$ cat config.mk
export PLATFORM = ihp-sg13g2
export DESIGN_NAME = input_sync_debounce
export DESIGN_NICKNAME = d
export VERILOG_FILES = /design/src/rtl/input_sync_debounce.sv
export SDC_FILE = /design/constraint.sdc
export NUM_CORES = 1
export LEC_CHECK = 0
export CAP_MARGIN = 20
export CORE_AREA = 17 17 145 85
export CTS_BUF_LIST = sg13g2_buf_8
export DETAILED_ROUTE_END_ITERATION = 6
export DIE_AREA = 0 0 162 102
export DONT_BUFFER_PORTS = 1
export MAX_ROUTING_LAYER = Metal4
export SETUP_SLACK_MARGIN = 0.3
export SYNTH_ARGS = -nofsm -noshare
export SYNTH_HDL_FRONTEND = slang
export SYNTH_SLANG_ARGS = --single-unit
$ cat constraint.sdc
create_clock -name clk -period 1.35 [get_ports clk]
set_input_delay 0.3375 -clock clk [delete_from_list [all_inputs] [get_ports clk]]
set_output_delay 0.3375 -clock clk [all_outputs]
set_load 0.02 [all_outputs]
$ cat src/rtl/input_sync_debounce.sv
// Multi-channel input synchroniser + debouncer with edge pulses and sticky event flags.
// Define INPUT_SYNC_SIM_BYPASS_EN to replace sync/debounce with a combinational pass-through.
module input_sync_debounce #(
   parameter int unsigned WIDTH           = 4,
   parameter int unsigned SYNC_STAGES     = 2,
   parameter int unsigned DEBOUNCE_CYCLES = 16
) (
   input  logic             clk,
   input  logic             reset,
   input  logic [WIDTH-1:0] in,
   output logic [WIDTH-1:0] level_out,
   output logic [WIDTH-1:0] rise,
   output logic [WIDTH-1:0] fall,
   output logic [WIDTH-1:0] evt_pending,
   input  logic [WIDTH-1:0] evt_clr
);

   if (SYNC_STAGES < 2 || DEBOUNCE_CYCLES < 1) begin : g_param_check
      $error("input_sync_debounce: SYNC_STAGES must be >= 2 and DEBOUNCE_CYCLES >= 1");
   end

   logic [WIDTH-1:0] rise_d;
   logic [WIDTH-1:0] fall_d;
   logic [WIDTH-1:0] evt_d;

`ifdef INPUT_SYNC_SIM_BYPASS_EN

   logic [WIDTH-1:0] prev_q;

   always_ff @(posedge clk) begin
      if (reset) begin
         prev_q <= '0;
      end else begin
         prev_q <= in;
      end
   end

   always_comb begin
      rise_d = in & ~prev_q;
      fall_d = ~in & prev_q;
   end

   assign level_out = in;
   assign rise      = rise_d;
   assign fall      = fall_d;

`else

   localparam int unsigned CW = $clog2(DEBOUNCE_CYCLES + 1);
   localparam logic [CW-1:0] CntLast = CW'(DEBOUNCE_CYCLES - 1);

   logic [WIDTH-1:0] sync_q [SYNC_STAGES];
   logic [CW-1:0]    cnt_q  [WIDTH];
   logic [CW-1:0]    cnt_d  [WIDTH];
   logic [WIDTH-1:0] sync;
   logic [WIDTH-1:0] level_d;

   // Count only while the synchronised value disagrees; any agreeing cycle restarts.
   always_comb begin
      sync    = sync_q[SYNC_STAGES-1];
      level_d = level_out;
      for (int c = 0; c < int'(WIDTH); c++) begin
         cnt_d[c] = '0;
         if (sync[c] != level_out[c]) begin
            if (cnt_q[c] == CntLast) begin
               level_d[c] = sync[c];
            end else begin
               cnt_d[c] = cnt_q[c] + 1'b1;
            end
         end
      end
      rise_d = level_d & ~level_out;
      fall_d = ~level_d & level_out;
   end

   always_ff @(posedge clk) begin
      if (reset) begin
         for (int s = 0; s < int'(SYNC_STAGES); s++) begin
            sync_q[s] <= '0;
         end
         for (int c = 0; c < int'(WIDTH); c++) begin
            cnt_q[c] <= '0;
         end
         level_out <= '0;
         rise      <= '0;
         fall      <= '0;
      end else begin
         sync_q[0] <= in;
         for (int s = 1; s < int'(SYNC_STAGES); s++) begin
            sync_q[s] <= sync_q[s-1];
         end
         for (int c = 0; c < int'(WIDTH); c++) begin
            cnt_q[c] <= cnt_d[c];
         end
         level_out <= level_d;
         rise      <= rise_d;
         fall      <= fall_d;
      end
   end

`endif

   // A new edge outranks a simultaneous clear request.
   always_comb begin
      evt_d = (evt_pending & ~evt_clr) | rise_d | fall_d;
   end

   always_ff @(posedge clk) begin
      if (reset) begin
         evt_pending <= '0;
      end else begin
         evt_pending <= evt_d;
      end
   end

endmodule

==> results of run 1 <==
area by class of cell:
cell class	instances	area (um2)
clock inverters	4	21.77
fillers	484	4489
clock buffers	9	212.3
multi-input cells	100	996.1
flip-flops and latches	44	2156
tie cells	44	319.3
inverters	2	10.89
worst max-delay path by stage:
stage          cells after the start              to  slack [ps]
6_report                           3         fall[1]         530
3_5_place_dp                       3  evt_pending[3]         540
4_1_cts                            3  evt_pending[3]         530
5_1_grt                            3  evt_pending[3]         450
2_1_floorplan                      3         fall[2]         550
3_3_place_gp                       3  evt_pending[3]         530
flip-flops by register name (all words and copies together) (netlist names):
name,flops
fall,4
rise,4
level_out,4
cnt_q,20
evt_pending,4
sync_q,8
cell usage after synthesis (all sizes together):
library cell,instances
a21o,4
buf,3
dfrbpq,44
inv,2
mux2,4
nand2,8
nand2b,8
nand3,5
nand3b,3
nand4,4
nor2,20
nor2b,16
nor3,8
o21ai,4
or2,4
tiehi,1
xnor2,4
xor2,8
cell usage in the layout (no fill, tap or decap), drive strengths merged:
master,count
dfrbpq,44
tiehi,44
nor2,20
nor2b,16
buf,9
nand2b,8
nor3,8
xor2,8
nand2,8
inv,6
nand3,5
nand4,4
a21o,4
o21ai,4
xnor2,4
mux2,4
or2,4
nand3b,3
logic make-up (layout without fill, tap and decap cells):
family,count (synthesis),count (layout),share of synthesized area (%)
other,1,44,0.2273
DFF,44,44,67.50
AOI/OAI and AO/OA,8,8,2.727
and+or+nand+nor,76,76,20.74
muxes,4,4,2.273
xor gates and xnor gates,12,12,5.455
buffers and inverters,5,15,1.080
power by group through the flow:
stage | clock network, mW | logic (mW) | registers [mW]
2_1_floorplan | 0 | 0.0363 | 1.80
3_3_place_gp | 0 | 0.0328 | 1.80
3_5_place_dp | 0 | 0.0329 | 1.80
4_1_cts | 0.839 | 0.0331 | 1.78
5_1_grt | 0.896 | 0.0400 | 1.78
6_report | 0.812 | 0.0339 | 1.79
through the flow:
stage | std cells | cell area, um2 | hold WS [ps] | worst slack [ps] | util [%]
floorplan | 193 | 3505 | 246.4 | 554.6 | -
global placement | 190 | 3482 | 248.2 | 533.9 | 42.44
detailed placement | 190 | 3482 | 247.5 | 540.9 | 42.44
CTS | 203 | 3716 | 222.3 | 526.3 | 45.29
global route | 203 | 3716 | 219.1 | 450.9 | 45.29
finish | 203 | 3716 | 223.8 | 531.9 | 45.29
per-layer routing:
layer	global-route usage, %	wire length [um]	up-vias
Metal5	-	0	-
Metal1	-	-	587
Metal4	0	0	0
Metal3	6.349	1748	0
Metal2	8.260	2066	386
==> impl_metrics.tcl, run 1 <==
set metrics [dict create \
    taps 0 \
    ant_nets 0 \
    period_needed_ps 818.1 \
    power.leakage_nw 294.6 \
    total_power_mw 2.631 \
    diodes 0 \
    clock.fmax_mhz 1222 \
    fin_skew_ps 2.635 \
    ys_types 20 \
    drv_fanout 0 \
    worstSetupPathType "reg2reg" \
    outcome "finished, final reports clean" \
    worstSetupStartpoint "cnt_q[1][0]" \
    fin_crit_sh_pct 60.60 \
    grt_pass1_vias 1107 \
    rrSetupSlack_ps 530 \
    crit_path_start_kind "flop" \
    swShare_pct 12.90 \
    htreeDepth 3 \
    clock-sinks 44 \
    slowest_stage "dfrbpq_1" \
    synth_top_area_cell "dfrbpq_1" \
    power_switching_mw 0.3393 \
    clk_latency_ps 170 \
    dp_hpwl_mm 2.841 \
    cp-end-kind "flop" \
    worst-r2r-cell-count 3 \
    crit_chain "nand4_1 > or2_2 > nor3_1" \
    post_cts_resized 0 \
    die_area_um2 16520 \
    vias_per_cell 4.793 \
    via_count 973 \
    ioPinCount 26 \
    min_from "reset" \
    syn_to_final_growth_pct 16.36 \
    p_clk_share_pct 30.9 \
    combPwrFrac_pct 1.3 \
    finalHoldViolCount 0 \
    rows 17 \
    worstPathArrival_ps 840 \
    critPathTopFamily "simple AND/OR/NAND/NOR gates" \
    cts-hold-fix-buffers 0 \
    max_slew.worst_pin.slew_ps 154.1 \
    maxCapViolCount 0 \
    vdd_drop_max_mv 5.560 \
    io_buffers 0 \
    overflow 0 \
    drc 0 \
    r2r-end "fall[1]" \
    hold_depth 1 \
    die_w_um 162 \
    ys_warn_count 1 \
    cts_tree "done" \
    cts_buffers 9 \
    setup_viol_count_final 0 \
    hold_path_end "sync_q[0][7]" \
    synth_cells 150 \
    rsz0062_at_grt "false" \
    ys_ff_latch 44 \
    syn_area_um2 3193 \
    setup-tns-final_ps 0 \
    max_stage_delay_ps 230 \
    gp_congestion 0.5540 \
    clk_pin_slew_ps 30 \
    drt_first_pass_iters 4 \
    die_y_um 102 \
    fin_nets 211 \
    core_area_um2 8205 \
    grt_pass1_wl_mm 6.408 \
    antenna_found_initial 0 \
    critPathBufInv 0 \
    grt_use_total_pct 5.005 \
    crit_fanout 5 \
    ys_seq_area_share_pct 67.50 \
    synth_top_area_share_pct 67.50 \
    initial_core_util_pct 38.92 \
    grt_start_max_net_pins 30 \
    power-per-cell-area_nw_per_um2 708.0 \
    wl_per_cell_um 18.79 \
    drive_above_1_share_pct 5.911 \
    drt-total-wl_mm 3.815 \
    relSlewSlack_pct 93.86 \
    synth_area_per_cell_um2 21.29 \
    synth_area_leaders "dfrbpq_1 (68%), nor2_1 (4.5%), nor2b_1 (4.5%)" \
    intPower_mw 2.291 \
    hold_class "in2reg" \
    post-cts-setup-buffers 0 \
    rr_startpoint "cnt_q[1][0]" \
    root_buffer "buf_8" \
    dr.first_iter.drc_count 31 \
    clock_path_buffers 2 \
    critPathRequiredTime_ps 1370 \
    seqPwrFrac_pct 67.9 \
    final_max_slew_viol_count 0 \
]
(Power assumes the default switching activity.)
==> run 2: changes to the inputs <==
- ABC_AREA: default -> 1
- CORE_AREA: 17 17 145 85 -> 17 17 148 86
- DIE_AREA: 0 0 162 102 -> 0 0 165 103
- clock period: 1.35 -> 0.8 ns (I/O delays scaled with it)
==> run 2 against run 1 <==
  * Clock-buffer cell count unchanged
  * Via count increased by 35%
  * Area after synthesis is 4.3% higher
  * Clock power up 72%
  * Utilization up 5.6 points
  * Critical path depth up 2
  * Flip-flop and latch count unchanged
  * Routed wire length up 29%
  * First-iteration DRC count is 3.2% lower
  * Register-to-register slack worse by 530 ps
  * Critical path type unchanged
  * Total power increased by 71%
==> impl_metrics.tcl, run 2 <==
set metrics [dict create \
    vias_per_cell 4.955 \
    hold_depth 1 \
    clock_path_buffers 2 \
    cts-hold-fix-buffers 0 \
    stdcell_count 266 \
    die_area_um2 17000 \
    dp_cells 225 \
    die_w_um 165 \
    grt_pass1_wl_mm 7.977 \
    globalRoutemetal3Util_pct 6.407 \
    cts_tree "done" \
    clk_pin_slew_ps 30 \
    clk_latency_ps 170 \
    ioPinCount 26 \
    path_common_cell "nand2_2" \
    slowest_stage "dfrbpq_2" \
    cp-end-kind "flop" \
    fin_crit_sh_pct 99.87 \
    power-per-cell-area_nw_per_um2 1053 \
    grt.metal2_usage_pct 10.86 \
    max_slew.worst_pin.slew_ps 164.6 \
    synth_top_area_share_pct 64.74 \
    ys_types 19 \
    power_switching_mw 0.6047 \
    synth_cells 180 \
    clock.fmax_mhz 1252 \
    largest_reg_flops 20 \
    final_max_slew_viol_count 0 \
    critPathRequiredTime_ps 850 \
    period_needed_ps 799.0 \
    largest_register "cnt_q" \
    ant_nets 0 \
    diodes 0 \
    via_count 1318 \
    die_y_um 103 \
    antenna_found_initial 0 \
    htreeDepth 3 \
    worst-r2r-cell-count 5 \
    final_core_util_pct 50.84 \
    yosys-top-cells-count "dfrbpq_1 (44), nand2_1 (24), inv_1 (23), nor2_1 (19)" \
    setup_viol_count_final 0 \
    combPwrFrac_pct 1.6 \
    seqPwrFrac_pct 67.2 \
    intPower_mw 3.889 \
    fillers 482 \
    relSlewSlack_pct 93.43 \
    crit_chain "nand2_2 > nor3_2 > nand2_2 > nand2_2 > nor2b_2" \
    overflow 0 \
    io_buffers 0 \
    core_area_um2 8390 \
    hold_class "in2reg" \
    drc 0 \
    syn_to_final_growth_pct 28.12 \
    ys_dominant_reg_cell "dfrbpq_1" \
    swShare_pct 13.46 \
    power.leakage_nw 274.8 \
    synth_area_leaders "dfrbpq_1 (65%), nand2_1 (5.2%), nor2_1 (4.1%)" \
    worstSetupPathType "reg2reg" \
    max_stage_delay_ps 190 \
    grt_start_max_net_pins 23 \
    synthMuxAreaShare_pct 0 \
    worstPathArrival_ps 850 \
    crit_path_start_kind "flop" \
    wl_per_cell_um 18.44 \
    ys_warn_count 1 \
    cts_buffers 9 \
    final_cell_mix "tiehi (44), dfrbpq_2 (28), buf_1 (27)" \
    top_usage_layer "Metal2" \
    grt_use_total_pct 5.812 \
    drt_first_pass_iters 4 \
    p_clk_share_pct 31.2 \
    vdd_drop_max_mv 11.97 \
    drive_above_1_share_pct 28.57 \
    mostFrequentLayoutCell "tiehi" \
    synth_compound_area_share_pct 2.452 \
    clock-sinks 44 \
    root_buffer "buf_8" \
    synthSimpleGateAreaFrac_pct 25.67 \
    syn_area_um2 3329 \
    initial_core_util_pct 39.68 \
    taps 0 \
    fin_nets 271 \
    total_power_mw 4.494 \
    synth_area_per_cell_um2 18.50 \
    maxCapViolCount 0 \
    setup_ws_ps 1.023 \
    outcome "finished, final reports clean" \
    drv_fanout 0 \
    ys_seq_area_share_pct 64.74 \
    drt-total-wl_mm 4.906 \
    finalHoldViolCount 0 \
    reg.largest.list "cnt_q x20, sync_q x8" \
    dp_hpwl_mm 3.385 \
    setup-tns-final_ps 0 \
    synth_xor_area_share_pct 2.616 \
    synth_comb_area_leader "simple AND/OR/NAND/NOR gates" \
    rsz0062_at_grt "true" \
    gp_congestion 0.5496 \
    synth_top_area_cell "dfrbpq_1" \
    fin_skew_ps 4.413 \
    synth.most_common_cell "dfrbpq_1" \
    crit_fanout 5 \
    dp_slack_ps 26.41 \
    ys_ff_latch 44 \
    metal4_usage_pct 0 \
    dr.first_iter.drc_count 30 \
    grt_pass1_vias 1372 \
    rows 17 \
]
run 2: cell families (layout without fill, tap and decap cells):
group                     after synthesis  count (layout)
DFF                                    44              44
AOI/OAI and AO/OA                       9               9
buffers and inverters                  25              68
xor gates and xnor gates                6               6
other                                   1              44
and+or+nand+nor                        95              95
run 2: cell type report:
type                            instances  area [um2]  share of cell area [%]
Sequential cell                        44        2206                   51.72
Multi-Input combinational cell        110        1123                   26.33
Tie cell                               44       319.3                   7.486
Timing Repair Buffer                   29       228.6                   5.359
Clock buffer                            9       212.3                   4.977
Inverter                               23       137.9                   3.233
Clock inverter                          7       38.10                  0.8932
run 2: power by group through the flow:
stage / Sequential, mW / Combinational, mW / Clock [mW]
after floorplan: 3.04 / 0.0816 / 0
after global placement: 3.04 / 0.0618 / 0
after detailed placement: 3.04 / 0.0626 / 0
after CTS: 3.02 / 0.0685 / 1.45
after global routing: 3.02 / 0.0839 / 1.53
final: 3.02 / 0.0731 / 1.40
run 2: per-layer routing:
layer / share of wire, % / wire (um)
Metal5: 0 / 0
Metal4: 3.1 / 154
Metal3: 38 / 1858
Metal2: 59 / 2893
run 2: what timing repair did:
| action | CTS | global route |
|---|---|---|
| endpoints found under the setup margin | 52 | 52 |
| endpoints found under the hold margin | 0 | 0 |
| pin swaps | 17 | 8 |
| setup buffers | 17 | 8 |
| gates resized for setup | 22 | 9 |
run 2: final timing paths:
path	slack [ps]	from	to
worst max-delay path	1	cnt_q[3][1]	level_out[3]
worst min-delay path	80	reset	sync_q[0][4]
worst max register to register	1	cnt_q[3][1]	level_out[3]
worst min register to register	250	sync_q[0][2]	sync_q[0][6]
run 2: worst max-delay path: cells and delay by family, from the launching register on:
kind / cells / cell delay, ps
and+or+nand+nor: 5 / 500
DFF: 1 / 190
run 2: through the flow:
stage	cell area [um2]	hold slack [ps]
detailed placement	3730	247.0
global placement	3730	244.5
global route	4266	69.54
CTS	4182	77.17
floorplan	3792	244.5
finish	4266	80.22
==> run 3: changes to the inputs <==
- BUFFER_PORTS_ARGS: default -> -buffer_cell sg13g2_buf_2
- DONT_BUFFER_PORTS: 1 -> default
- PLACE_DENSITY: default -> 0.58
==> run 3 against run 2 <==
  * Setup slack improved by 49 ps
  * Global-route usage grew 0.62 points
  * Clock skew hardly changed
  * Critical endpoint is now cnt_q[1][0]
  * Largest power group unchanged
==> impl_metrics.tcl, run 3 (same netlist as run 2, synthesis figures left out) <==
set metrics [dict create \
    wl_per_cell_um 17.32 \
    worstSetupPathType "reg2reg" \
    die_area_um2 17000 \
    final_cell_mix "tiehi (44), buf_1 (33), buf_8 (29)" \
    drv_fanout 0 \
    swShare_pct 14.35 \
    setup_viol_count_final 0 \
    grt_use_total_pct 6.431 \
    hold_class "in2reg" \
    final_core_util_pct 60.25 \
    die_y_um 103 \
    finalHoldViolCount 0 \
    p_clk_share_pct 31.3 \
    drt-total-wl_mm 5.422 \
    overflow 0 \
    r2r-end "cnt_q[1][0]" \
    largest_register "cnt_q" \
    crit_fanout 5 \
    clock.fmax_mhz 1334 \
    gp_congestion 0.5685 \
    min_from "in[1]" \
    relSlewSlack_pct 93.42 \
    final_max_slew_viol_count 0 \
    maxCapViolCount 0 \
    dr_wl_metal3_mm 2.031 \
    rrSetupSlack_ps 50 \
    total_power_mw 4.578 \
    syn_to_final_growth_pct 51.83 \
    core_area_um2 8390 \
    hold_path_end "sync_q[0][1]" \
    worstPathArrival_ps 810 \
    largest_reg_flops 20 \
    worst-r2r-cell-count 4 \
    fin_crit_sh_pct 93.71 \
    grt_pass1_wl_mm 8.697 \
    clk_pin_slew_ps 30 \
    crit_path_start_kind "flop" \
    vias_per_cell 4.403 \
    critPathRequiredTime_ps 860 \
    period_needed_ps 749.7 \
    grt_start_max_net_pins 9 \
    outcome "finished, final reports clean" \
    intPower_mw 3.921 \
    cts_tree "done" \
    dr.first_iter.drc_count 38 \
    cp-end-kind "flop" \
    initial_core_util_pct 39.68 \
    power_switching_mw 0.6569 \
    cts_buffers 9 \
    power.leakage_nw 241.5 \
    io_buffers 25 \
    power-per-cell-area_nw_per_um2 905.6 \
    slowest_stage "dfrbpq_2" \
    antenna_found_initial 0 \
    wl_metal2_mm 3.364 \
    ant_nets 0 \
    rows 17 \
    rr_startpoint "cnt_q[1][0]" \
    cts-hold-fix-buffers 0 \
    drive_above_1_share_pct 39.94 \
    crit_chain "nand3_1 > nor3_2 > nand2b_2 > nor2_1" \
    diodes 0 \
    drt_first_pass_iters 4 \
    wl_metal4_um 26 \
    fin_nets 318 \
    max_slew.worst_pin.slew_ps 164.9 \
    placed_area_um2 4019 \
    combPwrFrac_pct 2.8 \
    die_w_um 165 \
    vdd_drop_max_mv 5.639 \
    seqPwrFrac_pct 65.9 \
    taps 0 \
    highest_layer "Metal4" \
    clk_latency_ps 170 \
    design_area_um2 5055 \
    via_count 1378 \
    fin_skew_ps 4.202 \
    dp_hpwl_mm 3.589 \
    rsz0062_at_grt "true" \
    max_stage_delay_ps 190 \
    htreeDepth 3 \
    reg.largest.list "cnt_q x20, sync_q x8" \
    fillers 450 \
    ioPinCount 26 \
    mostFrequentLayoutCell "tiehi" \
    clock_path_buffers 2 \
    root_buffer "buf_8" \
    grt_pass1_vias 1441 \
    drc 0 \
    hold_depth 2 \
    clock-sinks 44 \
]
[run 3: cell type report]
cell class	count	area [um2]	share of cell area, %
sequential	44	2199	43.50
multi-input combinational	110	1176	23.26
timing repair buffer	76	967.1	19.13
tie	44	319.3	6.317
clock buffer	9	212.3	4.200
inverter	23	143.3	2.836
clock inverter	7	38.10	0.7538
[run 3: critical path, delay by kind of cell (launching register included)]
kind,cells,cell delay [ps]
simple gates,4,440
flops,1,190
[run 3: repair_timing]
| item | 4_1_cts | 5_1_grt |
|---|---|---|
| resized for setup | 36 | 35 |
| setup endpoints to repair | 60 | 53 |
| pin swaps | 20 | 16 |
| setup buffers | 30 | 11 |
[run 3: power groups by stage]
stage	Combinational [mW]	Clock [mW]	Sequential, mW
6_report	0.126	1.43	3.02
2_1_floorplan	0.0816	0	3.04
4_1_cts	0.117	1.47	3.02
5_1_grt	0.142	1.56	3.02
3_3_place_gp	0.0967	0	3.04
3_5_place_dp	0.0974	0	3.04
[run 3: worst max path at each step]
stage	start	to	slack (ps)	cells after the start
floorplan	cnt_q[1][1]	cnt_q[1][1]	100	4
global placement	reset	cnt_q[1][3]	20	5
detailed placement	cnt_q[1][1]	rise[1]	8	3
CTS	cnt_q[1][0]	rise[1]	40	3
global route	cnt_q[0][0]	cnt_q[0][1]	-10	6
finish	cnt_q[1][0]	cnt_q[1][0]	50	4
[run 3: per-layer routing]
metal | vias to the layer above | global-route usage (%)
Metal2 | 546 | 12.25
Metal1 | 822 | -
Metal3 | 10 | 6.910
Metal5 | - | -
Metal4 | 0 | 0
[run 3: metrics by stage]
| stage | std cells | worst slack (ps) | setup TNS (ps) | hold slack [ps] |
|---|---|---|---|---|
| 2_1_floorplan | 223 | 95.41 | 0 | 244.5 |
| 6_report | 313 | 50.32 | 0 | 180.2 |
| 3_5_place_dp | 256 | 7.734 | 0 | 250.8 |
| 3_3_place_gp | 256 | 23.12 | 0 | 248.1 |
| 4_1_cts | 302 | 41.09 | 0 | 171.1 |
| 5_1_grt | 313 | -11.52 | -46.78 | 167.2 |
